**config.mk**
```make
export PLATFORM = asap7
export DESIGN_NAME = multicycle_controlunit
export DESIGN_NICKNAME = d
export VERILOG_FILES = /design/src/rtl/multicycle_controlunit.sv
export SDC_FILE = /design/constraint.sdc
export NUM_CORES = 1
export LEC_CHECK = 0
export BUFFER_PORTS_ARGS = -buffer_cell BUFx4_ASAP7_75t_R
export CORE_MARGIN = 1
export CORE_UTILIZATION = 25
export CORNER = BC
export CTS_BUF_LIST = BUFx2_ASAP7_75t_R BUFx4_ASAP7_75t_R BUFx8_ASAP7_75t_R
export DETAILED_ROUTE_END_ITERATION = 7
export PLACE_DENSITY = 0.46
export SETUP_SLACK_MARGIN = 5.0
export SYNTH_ARGS = -nofsm -noshare
export SYNTH_HDL_FRONTEND = slang
export SYNTH_SLANG_ARGS = --single-unit
```
**constraint.sdc**
```tcl
# times in ps, capacitances in fF
create_clock -name multicycle_controlunit_clk -period 404 [get_ports multicycle_controlunit_clk]
set_input_delay 20.2 -clock multicycle_controlunit_clk [delete_from_list [all_inputs] [get_ports multicycle_controlunit_clk]]
set_output_delay 20.2 -clock multicycle_controlunit_clk [all_outputs]
set_load 1 [all_outputs]
```
**src/rtl/multicycle_controlunit.sv**
```systemverilog
// rtl/multicycle_controlunit.sv - multi-cycle Moore control FSM with trap and retire counter
//
// Sequences each instruction through FETCH/DECODE/execute/memory/writeback
// for a shared-memory multi-cycle datapath. Decodes LW, SW, R-type
// (add/sub/and/or/slt), BEQ and ADDI; any other encoding parks the FSM in
// TRAP until reset.
//
// Ports (all prefixed multicycle_controlunit_):
//   clk, rst        clock, synchronous active-high reset
//   opcode, funct   instruction fields, held stable by the IR for the whole instruction
//   zero            ALU zero flag, qualifies the branch PC load
//   mem_ready       memory completes the current access this cycle
//   RegDst .. PCSrc datapath mux selects and write enables
//   alu_control     ALU operation
//   state           current FSM state, for debug
//   trap            sticky illegal-instruction flag
//   retired         completed-instruction count, wraps modulo 2^CNTW
module multicycle_controlunit #(
  parameter int OPW  = 6,
  parameter int FW   = 6,
  parameter int ACW  = 4,
  parameter int CNTW = 16,
  parameter logic [OPW-1:0] OP_RTYPE = 6'b000001,
  parameter logic [OPW-1:0] OP_LW    = 6'b000100,
  parameter logic [OPW-1:0] OP_SW    = 6'b000010,
  parameter logic [OPW-1:0] OP_BEQ   = 6'b000011,
  parameter logic [OPW-1:0] OP_ADDI  = 6'b001000
) (
  input  logic            multicycle_controlunit_clk,
  input  logic            multicycle_controlunit_rst,
  input  logic [OPW-1:0]  multicycle_controlunit_opcode,
  input  logic [FW-1:0]   multicycle_controlunit_funct,
  input  logic            multicycle_controlunit_zero,
  input  logic            multicycle_controlunit_mem_ready,
  output logic            multicycle_controlunit_RegDst,
  output logic            multicycle_controlunit_ALUSrcA,
  output logic [1:0]      multicycle_controlunit_ALUSrcB,
  output logic            multicycle_controlunit_MemToReg,
  output logic            multicycle_controlunit_RegWrite,
  output logic            multicycle_controlunit_MemRead,
  output logic            multicycle_controlunit_MemWrite,
  output logic            multicycle_controlunit_IorD,
  output logic            multicycle_controlunit_IRWrite,
  output logic            multicycle_controlunit_PCWrite,
  output logic            multicycle_controlunit_PCSrc,
  output logic [ACW-1:0]  multicycle_controlunit_alu_control,
  output logic [3:0]      multicycle_controlunit_state,
  output logic            multicycle_controlunit_trap,
  output logic [CNTW-1:0] multicycle_controlunit_retired
);

  typedef enum logic [3:0] {
    S_FETCH    = 4'd0,
    S_DECODE   = 4'd1,
    S_MEMADDR  = 4'd2,
    S_MEMRD    = 4'd3,
    S_MEMWB    = 4'd4,
    S_MEMWR    = 4'd5,
    S_RTEXEC   = 4'd6,
    S_RTWB     = 4'd7,
    S_BRANCH   = 4'd8,
    S_ADDIEXEC = 4'd9,
    S_ADDIWB   = 4'd10,
    S_TRAP     = 4'd15
  } state_t;

  localparam logic [ACW-1:0] ALU_AND = ACW'(4'b0001);
  localparam logic [ACW-1:0] ALU_OR  = ACW'(4'b0010);
  localparam logic [ACW-1:0] ALU_ADD = ACW'(4'b0101);
  localparam logic [ACW-1:0] ALU_SUB = ACW'(4'b0110);
  localparam logic [ACW-1:0] ALU_SLT = ACW'(4'b0111);

  localparam logic [FW-1:0] F_ADD = FW'(6'b100000);
  localparam logic [FW-1:0] F_SUB = FW'(6'b100010);
  localparam logic [FW-1:0] F_AND = FW'(6'b100100);
  localparam logic [FW-1:0] F_OR  = FW'(6'b100101);
  localparam logic [FW-1:0] F_SLT = FW'(6'b101010);

  state_t         state_q;
  state_t         state_d;
  logic           funct_ok;
  logic [ACW-1:0] funct_alu;

  // R-type funct decode, shared by the DECODE legality check and the
  // RTEXEC/RTWB ALU selection.
  always_comb begin
    funct_ok  = 1'b1;
    funct_alu = '0;
    case (multicycle_controlunit_funct)
      F_ADD:   funct_alu = ALU_ADD;
      F_SUB:   funct_alu = ALU_SUB;
      F_AND:   funct_alu = ALU_AND;
      F_OR:    funct_alu = ALU_OR;
      F_SLT:   funct_alu = ALU_SLT;
      default: funct_ok  = 1'b0;
    endcase
  end

  always_comb begin
    state_d = S_TRAP;
    case (state_q)
      S_FETCH:  state_d = multicycle_controlunit_mem_ready ? S_DECODE : S_FETCH;
      S_DECODE: begin
        if (multicycle_controlunit_opcode == OP_LW || multicycle_controlunit_opcode == OP_SW)
          state_d = S_MEMADDR;
        else if (multicycle_controlunit_opcode == OP_RTYPE)
          state_d = funct_ok ? S_RTEXEC : S_TRAP;
        else if (multicycle_controlunit_opcode == OP_BEQ)
          state_d = S_BRANCH;
        else if (multicycle_controlunit_opcode == OP_ADDI)
          state_d = S_ADDIEXEC;
        else
          state_d = S_TRAP;
      end
      // Opcode is still held by the IR, so it picks the load or store leg.
      S_MEMADDR: begin
        if (multicycle_controlunit_opcode == OP_LW)
          state_d = S_MEMRD;
        else if (multicycle_controlunit_opcode == OP_SW)
          state_d = S_MEMWR;
        else
          state_d = S_TRAP;
      end
      S_MEMRD:    state_d = multicycle_controlunit_mem_ready ? S_MEMWB : S_MEMRD;
      S_MEMWB:    state_d = S_FETCH;
      S_MEMWR:    state_d = multicycle_controlunit_mem_ready ? S_FETCH : S_MEMWR;
      S_RTEXEC:   state_d = S_RTWB;
      S_RTWB:     state_d = S_FETCH;
      S_BRANCH:   state_d = S_FETCH;
      S_ADDIEXEC: state_d = S_ADDIWB;
      S_ADDIWB:   state_d = S_FETCH;
      default:    state_d = S_TRAP;
    endcase
  end

  always_ff @(posedge multicycle_controlunit_clk) begin
    if (multicycle_controlunit_rst) begin
      state_q                        <= S_FETCH;
      multicycle_controlunit_trap    <= 1'b0;
      multicycle_controlunit_retired <= '0;
    end else begin
      state_q <= state_d;
      // Trap rises together with the state entering TRAP.
      if (state_d == S_TRAP)
        multicycle_controlunit_trap <= 1'b1;
      // Only the final state of an instruction can enter FETCH from outside
      // FETCH; TRAP never does, so trapped instructions are not counted.
      if (state_d == S_FETCH && state_q != S_FETCH)
        multicycle_controlunit_retired <= multicycle_controlunit_retired + 1'b1;
    end
  end

  assign multicycle_controlunit_state = state_q;

  always_comb begin
    multicycle_controlunit_RegDst      = 1'b0;
    multicycle_controlunit_ALUSrcA     = 1'b0;
    multicycle_controlunit_ALUSrcB     = 2'd0;
    multicycle_controlunit_MemToReg    = 1'b0;
    multicycle_controlunit_RegWrite    = 1'b0;
    multicycle_controlunit_MemRead     = 1'b0;
    multicycle_controlunit_MemWrite    = 1'b0;
    multicycle_controlunit_IorD        = 1'b0;
    multicycle_controlunit_IRWrite     = 1'b0;
    multicycle_controlunit_PCWrite     = 1'b0;
    multicycle_controlunit_PCSrc       = 1'b0;
    multicycle_controlunit_alu_control = '0;
    case (state_q)
      S_FETCH: begin
        multicycle_controlunit_MemRead     = 1'b1;
        multicycle_controlunit_ALUSrcB     = 2'd1;
        multicycle_controlunit_alu_control = ALU_ADD;
        // IR and PC+4 are captured only on the cycle the fetch completes.
        multicycle_controlunit_IRWrite     = multicycle_controlunit_mem_ready;
        multicycle_controlunit_PCWrite     = multicycle_controlunit_mem_ready;
      end
      S_DECODE: begin
        multicycle_controlunit_ALUSrcB     = 2'd3;
        multicycle_controlunit_alu_control = ALU_ADD;
      end
      S_MEMADDR, S_ADDIEXEC: begin
        multicycle_controlunit_ALUSrcA     = 1'b1;
        multicycle_controlunit_ALUSrcB     = 2'd2;
        multicycle_controlunit_alu_control = ALU_ADD;
      end
      S_MEMRD: begin
        multicycle_controlunit_MemRead = 1'b1;
        multicycle_controlunit_IorD    = 1'b1;
      end
      S_MEMWB: begin
        multicycle_controlunit_RegWrite = 1'b1;
        multicycle_controlunit_MemToReg = 1'b1;
      end
      S_MEMWR: begin
        multicycle_controlunit_MemWrite = 1'b1;
        multicycle_controlunit_IorD     = 1'b1;
      end
      S_RTEXEC: begin
        multicycle_controlunit_ALUSrcA     = 1'b1;
        multicycle_controlunit_alu_control = funct_alu;
      end
      S_RTWB: begin
        multicycle_controlunit_RegWrite    = 1'b1;
        multicycle_controlunit_RegDst      = 1'b1;
        multicycle_controlunit_alu_control = funct_alu;
      end
      S_BRANCH: begin
        multicycle_controlunit_ALUSrcA     = 1'b1;
        multicycle_controlunit_alu_control = ALU_SUB;
        multicycle_controlunit_PCSrc       = 1'b1;
        multicycle_controlunit_PCWrite     = multicycle_controlunit_zero;
      end
      S_ADDIWB: multicycle_controlunit_RegWrite = 1'b1;
      default: ;
    endcase
  end

endmodule

```
* Word level (Yosys, flattened, before mapping) *
Cells that the tools add are included.
W data, S select, Z words.

operators by class
  eq/ne operators = 21
  muxes and demuxes = 25
  add/sub/neg operators = 1
  reductions and logical operators = 14

operator list
  kind                     count
  $pmux W4 S8              1
  $eq A6 B6 Y1 const B     5
  $mux W4                  5
  $add A16 B1 Y16 const B  1
  $eq A4 B3 Y1 const B     4
  $eq A4 B4 Y1 const B     4
  $pmux W3 S5              1
  $eq A6 B2 Y1 const B     2
  $mux W3                  4
  $pmux W4 S3              1
  $reduce_or A4 Y1         3
  $mux W1                  11
  $eq A4 B2 Y1 const B     2
  $logic_not A4 Y1         2
  $reduce_or A2 Y1         4
  $eq A6 B1 Y1 const B     1
  $eq A6 B3 Y1 const B     1
  $eq A6 B4 Y1 const B     1
  $pmux W2 S3              1
  $reduce_or A5 Y1         1
  $eq A4 B1 Y1 const B     1
  $reduce_bool A4 Y1       1
  $reduce_or A3 Y1         1
  $pmux W1 S2              1
  other kinds (2)          2

word-level totals
  register bits = 21
  logic and storage cells = 64
  input port bits = 16

* Depth between registers and ports, before layout *
Gate-level depths: netlist of run 1.

  depth in word-level cells = 9
  depth in mapped cells = 9
  mapped depth without buffers = 7

* Worst setup path after synthesis of run 1 *
Ideal clock, no wire load.

  kind = register -> register
  start point = register multicycle_controlunit_retired[4]
  end point = register multicycle_controlunit_retired[15]
  library setup time = 15.0 ps
  path slack = 158.8 ps
  stages on the path, launching flop included = 8
  required time = 389.0 ps
  arrival = 230.2 ps
  cell sequence = DFFHQNx1 > OR5x1 > OR4x1 > OR5x1 > OR4x1 > NOR2x1 > AND4x1 > OR2x2

on the way
  word-level cells in the longest chain between the ends = 1

RTL lines
  element                 line  RTL
  from (decl)             49    output logic [CNTW-1:0] multicycle_controlunit_retired
  from (signal assigned)  149   multicycle_controlunit_retired <= multicycle_controlunit_retired + 1'b1;
  $add A16 B1 Y16         149

No other way between the ends.
A chain may end at the register's enable or synchronous reset.

* Final worst setup path of run 1 *
  start point = register state_q[2] (netlist: multicycle_controlunit_state[2])
  end point = register multicycle_controlunit_retired[7]

on the way
  word-level cells in the longest chain between the ends = 5

RTL lines
  element                                              line  RTL
  from (decl)                                          79    state_t state_q;
  from (signal assigned)                               142   state_q <= state_d;
  $eq A4 B4 Y1 / $eq A4 B3 Y1 (equally long branches)  101   case (state_q)
  $reduce_or A4 Y1 (no source line)                    --
  $pmux W4 S8                                          101
  $logic_not A4 Y1                                     148   if (state_d == S_FETCH && state_q != S_FETCH)
  $logic_and A1 B1 Y1 *                                148

Every way passes the cells marked *; elsewhere a longest branch is shown, timed or not.

==> out/qor.log, run 1 <==
[outcome] outcome completed
[floorplanning] initial cell density of the core 25.64%
[logic_synthesis] adder-cell share of the synthesized area 0%
[floorplanning] area of the die 141.6 um2
[clocking] number of resized instances in the post-cts repair step 0
[critical_path] worst r2r dst multicycle_controlunit_retired[7]
[clocking] Clock H-tree levels 1
[timing] total negative slack for setup checks 0 ps
[timing] Final Max Tran Viols 0
[global_route] gr usage total 5.007%
[finish] Final Core Density 32.48%
[clocking] number of clock buffers inserted by TritonCTS 3
[clocking] CTS tree built
[placed_design] Post-Place Setup Slack 92.62 ps
[finish] total number of nets in the final design 281
[clocking] Max Buffers Root-to-Sink 2
[logic_synthesis] post-synth top area share 25.00%
[finish] number of fill cells in the layout 498
[route] wire length the detailed router placed on M2 254 um
[critical_path] sort of element at the end of the critical path register
[timing] hold violation count in the final report 0
[critical_path] last element of the critical path multicycle_controlunit_retired[7]
[timing] relative slew slack 52.46%
[logic_synthesis] portion of the post-synthesis area used by sequential elements 25.00%
[timing] Min Hold Slack 2.023 ps
[global_route] global route total overflow 0
[logic_synthesis] area of the mapped netlist 24.49 um2
[global_route] pin count of the biggest net entering global routing 26
[route] overall via count from detail_route 2,053
[finish] fraction of final layout cells sized beyond drive strength 1 33.33%
[finish] Sequential Area 6.124 um2
[logic_synthesis] combinational family with the most area after synthesis simple AND/OR/NAND/NOR gates
[logic_synthesis] number of register bits inferred by synthesis 21
[logic_synthesis] main area contributors after synthesis DFFHQNx1 (25%), AO21x1 (9.6%), AND3x1 (6.4%)
[route] M4 wire len 52 um
[floorplanning] Die W 11.90 um
[critical_path] startpoint of the worst register-to-register path multicycle_controlunit_state[2]
[critical_path] FF-to-FF path depth 7
[critical_path] critical path startpoint category register
[timing] maximum clock frequency 3.190 GHz
[run] number of max-cap violations 0
[timing] Final Cycle Share 77.61%
[finish] signed area change from the synthesized netlist to the final layout 26.67%
[timing] slew of the pin with the lowest slew margin 152.1 ps
[clocking] clock slew at the register clock pins of the worst setup and hold paths 29 ps
[logic_synthesis] Mapped Nets 239
[placed_design] buffers added on ports 51
[critical_path] launching element of the worst setup path multicycle_controlunit_state[2]
[global_route] global-route wire length before repair 919 um
[route] Initial DRC Count 61
[critical_path] maximum fanout along the worst path 25
[logic_synthesis] Gate Count Post-Synth 223
[timing] Tmin final 313.5 ps
[logic_synthesis] Compound-Gate Fraction of Synth Area 26.49%
[route] wire length per cell 1.762 um
[clocking] Post CTS Setup Buffer Count 0
[placed_design] HPWL after detailed placement 474.4 um
[route] length of the first detailed-routing pass in iterations 3
[timing] setup clock skew after layout 4.065 ps
[route] Vias/cell 6.110
[power] total leakage power 19.23 nW
[critical_path] register-to-register setup slack 90 ps
[timing] final setup fails 0
[critical_path] count of buffer and inverter cells on the critical path 1
[critical_path] most used cell along the critical path AND4x1
[route] M3 Routed Length 264 um
[floorplanning] standard-cell row count 36
[power] Max IR drop VDD 0.002407 V
[critical_path] delay contributed by the slowest stage of the critical path 81 ps
[logic_synthesis] cell taking the most area after synthesis DFFHQNx1
[critical_path] Worst Setup Path Type reg2reg
[critical_path] Worst EP required 431 ps
[logic_synthesis] yosys warns 1
[critical_path] crit path max-delay cell type AND4x1
[route] DRC 0
[logic_synthesis] post-synthesis share of cell area spent on and, or, nand and nor gates 36.61%
[finish] final antenna diode count 0
[power] Power Dens Cells 15,730 nW/um2
[route] residual antenna-violating net count after detailed routing 0
[critical_path] critical path, cell by cell INVx2 > AND2x2 > AO32x1 > AOI21x1 > AND4x1 > AND4x1 > AO21x1
[critical_path] kind of cell with the highest combined delay on the critical path simple AND/OR/NAND/NOR gates
[clocking] insertion delay to the later sink of the worst-skew pair 36 ps
[finish] area of the multi-input gates 15.78 um2
[timing] post-route setup slack 90.47 ps
[critical_path] path length in cells of the critical path 7
[clocking] Root Buffer Master BUFx2
[global_route] vias in the first global route 1,958
[floorplanning] core region area 95.53 um2
[logic_synthesis] Netlist cell types 31
[worst_hold_path] Hold WC Path Type in2reg
[floorplanning] Top-Level Pins 53
[clocking] quantity of hold-fixing buffers added after cts 0
[logic_synthesis] mean instance size in the synthesized netlist 0.1098 um2
[floorplanning] Die Ht 11.90 um
[critical_path] data arrival time of the critical path 341 ps
[logic_synthesis] XOR/XNOR Fraction of Synth Area 1.310%
[timing] unrepaired setup endpoints after global routing false
[route] final wirelength 592 um
[placed_design] final weighted congestion of routability-driven global placement 0.5301
[clocking] Sinks on Clock Net 21
## cell usage in the layout (no fill, tap or decap), drive strengths merged
cell type / count
AND5: 1
AO22: 1
OA21: 5
OR5: 3
OA211: 3
AND4: 13
AO32: 6
XNOR2: 2
AOI211: 3
TIELO: 1
OR3: 6
DFFHQN: 21
NOR2: 13
INV: 33
AO211: 2
NOR3: 3
OA22: 1
AOI21: 4
AND3: 18
OR4: 9
AO21: 27
AO31: 1
OR2: 4
OAI21: 2
NAND2: 14
AND2: 11
OA31: 1
AOI22: 1
BUF: 55
## synth_stat cells
| master | instances |
|---|---|
| OA21x2 | 5 |
| INVx1 | 30 |
| INVx2 | 3 |
| AND3x1 | 18 |
| AOI21x1 | 4 |
| AO21x1 | 27 |
| OA31x2 | 1 |
| DFFHQNx1 | 21 |
| TIELOx1 | 1 |
| NOR3x1 | 3 |
| OR3x1 | 6 |
| AND2x2 | 11 |
| NAND2x1 | 14 |
| XNOR2x2 | 2 |
| OA211x2 | 3 |
| OR5x1 | 3 |
| AO32x1 | 6 |
| AND5x1 | 1 |
| OR4x1 | 9 |
| OR2x2 | 4 |
| AOI211x1 | 3 |
| BUFx2 | 11 |
| BUFx3 | 3 |
| AOI22x1 | 1 |
| AND4x1 | 13 |
| NOR2x1 | 13 |
| OA22x2 | 1 |
| AO31x2 | 1 |
| OAI21x1 | 2 |
| AO211x2 | 2 |
| AO22x1 | 1 |
## stage by stage
step	cells	total power, mW	cell area [um2]
finish	336	0.4880	31.03
global route	336	0.5096	31.03
floorplan	223	0.3721	24.49
CTS	336	0.4926	31.03
global placement	332	0.4570	30.73
detailed placement	332	0.4547	30.73
## layout make-up
cell class / instances / share of cell area (%)
tie cells: 1 / 0.1410
inverters: 33 / 4.793
multi-input cells: 154 / 50.85
clock buffers: 4 / 0.9399
flip-flops and latches: 21 / 19.74
repair buffers: 51 / 16.78
well taps: 72 / 6.767
## how the worst min path moves through the flow
stage / to / from / depth (start not counted) / slack [ps]
finish: multicycle_controlunit_trap / multicycle_controlunit_rst / 2 / 2
global route: multicycle_controlunit_trap / multicycle_controlunit_rst / 2 / 2
CTS: multicycle_controlunit_trap / multicycle_controlunit_rst / 2 / 2
detailed placement: multicycle_controlunit_retired[12] / multicycle_controlunit_retired[12] / 1 / 41
global placement: multicycle_controlunit_retired[12] / multicycle_controlunit_retired[12] / 1 / 41
floorplan: multicycle_controlunit_trap / multicycle_controlunit_rst / 2 / 38
## flip-flops by register name (all words and copies together) (netlist names)
signal,cells
multicycle_controlunit_retired,16
multicycle_controlunit_state,4
multicycle_controlunit_trap,1
## where the power goes
part           total [mW]  switching [mW]  internal (mW)
combinational       0.319           0.154          0.165
clock              0.0389          0.0256         0.0133
sequential          0.130          0.0329         0.0971
## metal layers
layer / GRT usage, % / part of all wire (%)
M2: 11.45 / 43
M3: 9.475 / 45
M4: 2.140 / 8.8
M5: 1.438 / 3.5
M6: 0 / 0
M7: 0 / 0
## cell families after synthesis
| family | Yosys count |
|---|---|
| AO/OA/AOI/OAI | 57 |
| XOR/XNOR | 2 |
| buffers and inverters | 47 |
| flip-flops | 21 |
| other | 1 |
| AND/OR/NAND/NOR | 95 |
Power figures use the tool's default switching activity.
==> inputs of run 2 (changes only) <==
- clock period: 404 -> 320 ps (I/O delays scaled with it)
==> run 2 against run 1 <==
Highest routed layer unchanged; utilization grew 0.52 points; first-iteration DRC count grew 48%; non-clock buffer count grew 6; critical path depth grew 1; fmax grew 23%; combinational power grew 39%; final cell count grew 1.8%; largest cell class unchanged; via count grew 3.1%; largest power group unchanged; final area grew 1.6%; critical path type unchanged.
==> out/qor.log, run 2 (synthesis gave the netlist of run 1 again) <==
[floorplanning] standard-cell row count 36 [unchanged]
[clocking] Clock H-tree levels 1 [unchanged]
[floorplanning] Top-Level Pins 53 [unchanged]
[critical_path] register-to-register setup slack 65 ps [was 90 ps]
[power] Power Dens Cells 19,910 nW/um2 [was 15,730 nW/um2]
[power] Max IR drop VDD 0.003923 V [was 0.002407 V]
[worst_hold_path] Hold WC Path Type in2reg [unchanged]
[finish] area of the multi-input gates 15.78 um2 [unchanged]
[finish] Sequential Area 6.124 um2 [unchanged]
[critical_path] sort of element at the end of the critical path register [unchanged]
[timing] relative slew slack 71.30% [was 52.46%]
[floorplanning] Die Ht 11.90 um [unchanged]
[route] final wirelength 597 um [was 592 um]
[critical_path] critical path startpoint category register [unchanged]
[route] Vias/cell 6.187 [was 6.110]
[timing] Final Max Tran Viols 0 [unchanged]
[finish] most common cell after layout, fill and taps aside BUFx4 [unchanged]
[clocking] number of clock buffers inserted by TritonCTS 3 [unchanged]
[timing] setup clock skew after layout 2.646 ps [was 4.065 ps]
[finish] number of fill cells in the layout 474 [was 498]
[floorplanning] core region area 95.53 um2 [unchanged]
[critical_path] FF-to-FF path depth 8 [was 7]
[placed_design] cell area after placement 31.17 um2 [was 30.73 um2]
[finish] final cell count without fillers 342 [was 336]
[route] overall via count from detail_route 2,116 [was 2,053]
[critical_path] startpoint of the worst register-to-register path multicycle_controlunit_state[0] [was multicycle_controlunit_state[2]]
[finish] final antenna diode count 0 [unchanged]
[clocking] clock slew at the register clock pins of the worst setup and hold paths 28 ps [was 29 ps]
[clocking] CTS tree built [unchanged]
[clocking] Max Buffers Root-to-Sink 2 [unchanged]
[timing] hold violation count in the final report 0 [unchanged]
[route] wire length per cell 1.746 um [was 1.762 um]
[placed_design] cell total after placement 337 [was 332]
[critical_path] worst r2r dst multicycle_controlunit_retired[0] [was multicycle_controlunit_retired[7]]
[critical_path] data arrival time of the critical path 283 ps [was 341 ps]
[timing] Final Cycle Share 79.77% [was 77.61%]
[critical_path] Worst EP required 348 ps [was 431 ps]
[route] DRC 0 [unchanged]
[critical_path] Worst Setup Path Type reg2reg [unchanged]
[timing] maximum clock frequency 3.918 GHz [was 3.190 GHz]
[clocking] Post CTS Setup Buffer Count 0 [unchanged]
[finish] commonest cells after routing, fill and taps aside BUFx4 (51), INVx1 (30), AO21x1 (27) [unchanged]
[timing] Tmin final 255.3 ps [was 313.5 ps]
[finish] most flop-heavy register multicycle_controlunit_retired [unchanged]
[global_route] pin count of the biggest net entering global routing 26 [unchanged]
[clocking] Root Buffer Master BUFx2 [unchanged]
[global_route] gr usage total 5.179% [was 5.007%]
[placed_design] Post-Place Setup Slack 67.11 ps [was 92.62 ps]
[finish] total number of nets in the final design 287 [was 281]
[clocking] number of resized instances in the post-cts repair step 0 [unchanged]
[clocking] quantity of hold-fixing buffers added after cts 1 [was 0]
[power] total leakage power 19.81 nW [was 19.23 nW]
[floorplanning] initial cell density of the core 25.64% [unchanged]
[timing] total negative slack for setup checks 0 ps [unchanged]
[clocking] insertion delay to the later sink of the worst-skew pair 36 ps [about the same]
[timing] post-route setup slack 64.74 ps [was 90.47 ps]
[placed_design] final weighted congestion of routability-driven global placement 0.5432 [was 0.5301]
[floorplanning] Die W 11.90 um [unchanged]
[placed_design] HPWL after detailed placement 479.2 um [was 474.4 um]
[timing] slew of the pin with the lowest slew margin 91.84 ps [was 152.1 ps]
[clocking] Sinks on Clock Net 21 [unchanged]
[finish] max reg flops 16 [unchanged]
[global_route] global route total overflow 0 [unchanged]
[critical_path] maximum fanout along the worst path 25 [unchanged]
[global_route] vias in the first global route 2,050 [was 1,958]
[placed_design] buffers added on ports 51 [unchanged]
[timing] final setup fails 0 [unchanged]
[worst_hold_path] worst hold path endpoint multicycle_controlunit_trap [unchanged]
[finish] fraction of final layout cells sized beyond drive strength 1 34.81% [was 33.33%]
[finish] signed area change from the synthesized netlist to the final layout 28.69% [was 26.67%]
[global_route] global-route wire length before repair 967 um [was 919 um]
[route] length of the first detailed-routing pass in iterations 2 [was 3]
[timing] unrepaired setup endpoints after global routing false [unchanged]
[worst_hold_path] Hold Path Cell Cnt 3 [was 2]
[floorplanning] area of the die 141.6 um2 [unchanged]
[route] Initial DRC Count 90 [was 61]
[run] number of max-cap violations 0 [unchanged]
[outcome] outcome completed [unchanged]
[route] residual antenna-violating net count after detailed routing 0 [unchanged]
[worst_hold_path] hold path start multicycle_controlunit_rst [unchanged]
[finish] Post-Layout Inst Area 31.52 um2 [was 31.03 um2]
[run 2: cell types whose count changed in the layout (fill, tap and decap cells not counted)]
cell   previous run  this run
INVx2             3         4
BUFx3             0         5
[run 2: critical path, stage by stage (launching register included)]
cell      delay (ps)
DFFHQNx1          61
BUFx3             28
AO211x2           18
AO32x1            28
AOI21x1           12
AND4x1            22
BUFx3             28
AO21x1            21
AND3x1            18
[run 2: area by class of cell]
class                   instances  share of cell area (%)
multi-input cells             154                   50.05
clock inverters                 1                  0.1850
clock buffers                   3                  0.6938
repair buffers                 57                   18.13
flip-flops and latches         21                   19.43
well taps                      72                   6.660
tie cells                       1                  0.1388
inverters                      33                   4.718
[run 2: worst max path at each step]
| stage | from | depth (start not counted) | end | slack, ps |
|---|---|---|---|---|
| 6_report | multicycle_controlunit_state[0] | 8 | multicycle_controlunit_retired[0] | 65 |
| 3_5_place_dp | multicycle_controlunit_retired[4] | 7 | multicycle_controlunit_retired[15] | 67 |
| 3_3_place_gp | multicycle_controlunit_retired[2] | 7 | multicycle_controlunit_retired[15] | 68 |
| 2_1_floorplan | multicycle_controlunit_retired[4] | 7 | multicycle_controlunit_retired[15] | 75 |
| 4_1_cts | multicycle_controlunit_retired[2] | 7 | multicycle_controlunit_retired[15] | 68 |
| 5_1_grt | multicycle_controlunit_state[0] | 7 | multicycle_controlunit_retired[4] | 59 |
[run 2: per-stage QoR]
step	hold slack [ps]	total power [mW]	utilization, %
after floorplan	34.09	0.4698	-
after global placement	38.76	0.5903	32.63
after detailed placement	38.33	0.5875	32.63
after CTS	8.592	0.6345	33.00
after global routing	9.646	0.6560	33.00
final	9.955	0.6277	33.00
[run 2: routing by layer]
| metal | vias up | GRT usage (%) | routed length, um |
|---|---|---|---|
| M7 | - | 0 | 0 |
| M6 | 0 | 0 | 0 |
| M5 | 0 | 1.168 | 16 |
| M4 | 20 | 2.371 | 56 |
| M3 | 97 | 10.05 | 278 |
| M2 | 1121 | 11.68 | 245 |
| M1 | 878 | - | - |
[run 2: power by group]
group | total, mW | switching, mW | internal [mW]
Clock | 0.0470 | 0.0331 | 0.0139
Sequential | 0.138 | 0.0160 | 0.123
Combinational | 0.442 | 0.222 | 0.220
Total | 0.628 | 0.271 | 0.356
==> inputs of run 3 (changes only) <==
- clock period: 320 -> 246 ps (I/O delays scaled with it)
==> run 3 against run 2 <==
Non-clock buffer count grew 11; first-iteration DRC count decreased by 66%; via count up 2.4%; sequential power up 28%; power increased by 44%; clock skew barely moved; sequential share of layout area decreased by 0.81 points; fmax grew 9.9%; global-route usage barely moved.
==> out/qor.log, run 3 (synthesis gave the netlist of run 1 again) <==
[outcome] outcome completed [unchanged]
[clocking] clock slew at the register clock pins of the worst setup and hold paths 27 ps [was 28 ps]
[critical_path] crit path max-delay cell type DFFHQNx1 [unchanged]
[power] clock group share of total power 7.0% [was 7.5%]
[critical_path] path length in cells of the critical path 8 [unchanged]
[placed_design] final weighted congestion of routability-driven global placement 0.5341 [was 0.5432]
[clocking] Root Buffer Master BUFx2 [unchanged]
[critical_path] kind of cell with the highest combined delay on the critical path simple AND/OR/NAND/NOR gates [was compound AO/OA/AOI/OAI gates]
[route] Vias/cell 6.136 [was 6.187]
[critical_path] sort of element at the end of the critical path register [unchanged]
[finish] number of fill cells in the layout 492 [was 474]
[clocking] insertion delay to the later sink of the worst-skew pair 36 ps [about the same]
[finish] commonest cells after routing, fill and taps aside BUFx4 (51), INVx1 (30), AO21x1 (27) [unchanged]
[finish] signed area change from the synthesized netlist to the final layout 34.29% [was 28.69%]
[power] portion of total power attributed to combinational logic 73.4% [was 70.4%]
[critical_path] Worst Setup Path Type reg2reg [unchanged]
[critical_path] Worst EP required 275 ps [was 348 ps]
[timing] Final Cycle Share 94.40% [was 79.77%]
[power] switching portion of total power 41.08% [was 43.22%]
[critical_path] data arrival time of the critical path 261 ps [was 283 ps]
[timing] slew of the pin with the lowest slew margin 93.45 ps [was 91.84 ps]
[timing] Tmin final 232.2 ps [was 255.3 ps]
[timing] relative slew slack 70.80% [was 71.30%]
[timing] Min Hold Slack 5.116 ps [was 9.955 ps]
[global_route] global-route wire length before repair 953 um [was 967 um]
[global_route] vias in the first global route 2,131 [was 2,050]
[placed_design] cell area after placement 32.34 um2 [was 31.17 um2]
[timing] total negative slack for setup checks 0 ps [unchanged]
[route] wire length the detailed router placed on M2 261 um [was 245 um]
[clocking] CTS tree built [unchanged]
[critical_path] launching element of the worst setup path multicycle_controlunit_state[1] [was multicycle_controlunit_state[0]]
[critical_path] last element of the critical path multicycle_controlunit_retired[10] [was multicycle_controlunit_retired[0]]
[critical_path] worst r2r dst multicycle_controlunit_retired[10] [was multicycle_controlunit_retired[0]]
[route] M3 Routed Length 265 um [was 278 um]
[power] internal cell power 531.0 uW [was 356.4 uW]
[finish] most common cell after layout, fill and taps aside BUFx4 [unchanged]
[timing] maximum clock frequency 4.306 GHz [was 3.918 GHz]
[run] number of max-cap violations 0 [unchanged]
[global_route] pin count of the biggest net entering global routing 19 [was 26]
[route] Initial DRC Count 31 [was 90]
[floorplanning] Die W 11.90 um [unchanged]
[power] Max IR drop VDD 0.005242 V [was 0.003923 V]
[clocking] Clock H-tree levels 1 [unchanged]
[clocking] Max Buffers Root-to-Sink 2 [unchanged]
[route] uppermost layer routed M5 [unchanged]
[finish] Final Core Density 34.43% [was 33.00%]
[finish] total number of nets in the final design 298 [was 287]
[critical_path] maximum fanout along the worst path 12 [was 25]
[worst_hold_path] Hold WC Path Type in2reg [unchanged]
[finish] max reg flops 16 [unchanged]
[route] length of the first detailed-routing pass in iterations 4 [was 2]
[floorplanning] core region area 95.53 um2 [unchanged]
[clocking] number of clock buffers inserted by TritonCTS 3 [unchanged]
[timing] unrepaired setup endpoints after global routing false [unchanged]
[power] Psw 370.3 uW [was 271.3 uW]
[floorplanning] Top-Level Pins 53 [unchanged]
[critical_path] FF-to-FF path depth 8 [unchanged]
[critical_path] register-to-register setup slack 14 ps [was 65 ps]
[floorplanning] area of the die 141.6 um2 [unchanged]
[clocking] Sinks on Clock Net 21 [unchanged]
[critical_path] delay contributed by the slowest stage of the critical path 45 ps [was 61 ps]
[timing] final setup fails 0 [unchanged]
[critical_path] critical path, cell by cell INVx1 > AO21x1 > AO32x1 > AOI21x1 > AND4x2 > BUFx6f > AND4x1 > OR2x2 [was BUFx3 > AO211x2 > AO32x1 > AOI21x1 > AND4x1 > BUFx3 > AO21x1 > AND3x1]
[power] Power Dens Cells 27,400 nW/um2 [was 19,910 nW/um2]
[power] Seq pwr share 19.6% [was 22.1%]
[route] overall via count from detail_route 2,166 [was 2,116]
[critical_path] count of buffer and inverter cells on the critical path 2 [unchanged]
[placed_design] buffers added on ports 51 [unchanged]
[route] DRC 0 [unchanged]
[power] total leakage power 21.63 nW [was 19.81 nW]
[placed_design] HPWL after detailed placement 485.7 um [was 479.2 um]
[timing] hold violation count in the final report 0 [unchanged]
[finish] final antenna diode count 0 [unchanged]
[global_route] gr usage total 5.185% [was 5.179%]
[critical_path] critical path startpoint category register [unchanged]
[route] final wirelength 600 um [was 597 um]
[floorplanning] initial cell density of the core 25.64% [unchanged]
[route] M4 wire len 56 um [unchanged]
[finish] most flop-heavy register multicycle_controlunit_retired [unchanged]
[global_route] global route total overflow 0 [unchanged]
[critical_path] startpoint of the worst register-to-register path multicycle_controlunit_state[1] [was multicycle_controlunit_state[0]]
[floorplanning] standard-cell row count 36 [unchanged]
[route] wire length per cell 1.700 um [was 1.746 um]
[timing] setup clock skew after layout 2.659 ps [was 2.646 ps]
[finish] Post-Layout Inst Area 32.89 um2 [was 31.52 um2]
[power] total power 901.3 uW [was 627.7 uW]
[route] residual antenna-violating net count after detailed routing 0 [unchanged]
[floorplanning] Die Ht 11.90 um [unchanged]
[finish] fraction of final layout cells sized beyond drive strength 1 37.72% [was 34.81%]
[timing] Final Max Tran Viols 0 [unchanged]
[run 3: cell types whose count changed in the layout (fill, tap and decap cells not counted), sizes merged]
| cell | previous run | this run |
|---|---|---|
| INV | 34 | 33 |
| BUF | 60 | 72 |
[run 3: area by class of cell]
cell class	instances	area (um2)	area share [%]
clock buffers	4	0.2916	0.8865
inverters	33	1.487	4.521
multi-input cells	154	15.79	48.01
well taps	72	2.100	6.383
tie cells	1	0.04374	0.1330
repair buffers	68	7.057	21.45
flip-flops and latches	21	6.124	18.62
[run 3: power groups by stage]
stage               registers (mW)  logic (mW)  clock network (mW)
CTS                          0.177       0.649              0.0645
floorplan                    0.171       0.440                   0
detailed placement           0.182       0.646                   0
finish                       0.177       0.661              0.0634
global placement             0.182       0.651                   0
global route                 0.178       0.689              0.0677
[run 3: what timing repair did]
item | CTS | global route
endpoints found under the hold margin | 1 | 0
resized for setup | 0 | 2
endpoints found under the setup margin | 0 | 11
hold buffers | 1 | 0
setup buffers | 0 | 1
[run 3: layer usage]
layer,vias up,GRT usage (%)
M1,900,-
M3,96,9.785
M2,1152,11.98
M6,0,0
M5,0,1.468
M4,18,2.140
M7,-,0
[run 3: worst min path at each step]
stage / startpoint / to / slack (ps) / cells past startpoint
after floorplan: multicycle_controlunit_rst / multicycle_controlunit_trap / 30 / 2
after global placement: multicycle_controlunit_rst / multicycle_controlunit_trap / 34 / 2
after detailed placement: multicycle_controlunit_rst / multicycle_controlunit_trap / 34 / 2
after CTS: multicycle_controlunit_rst / multicycle_controlunit_trap / 5 / 3
after global routing: multicycle_controlunit_rst / multicycle_controlunit_trap / 6 / 3
final: multicycle_controlunit_rst / multicycle_controlunit_trap / 5 / 3
[run 3: through the flow]
stage	setup slack, ps	std cells
floorplan	6.170	223
global placement	11.30	347
detailed placement	10.49	347
CTS	11.49	352
global route	6.052	353
finish	13.78	353
[run 3: worst min-delay path, stage by stage]
cell	delay [ps]
BUFx2	10
BUFx4	21
NOR2x1	10
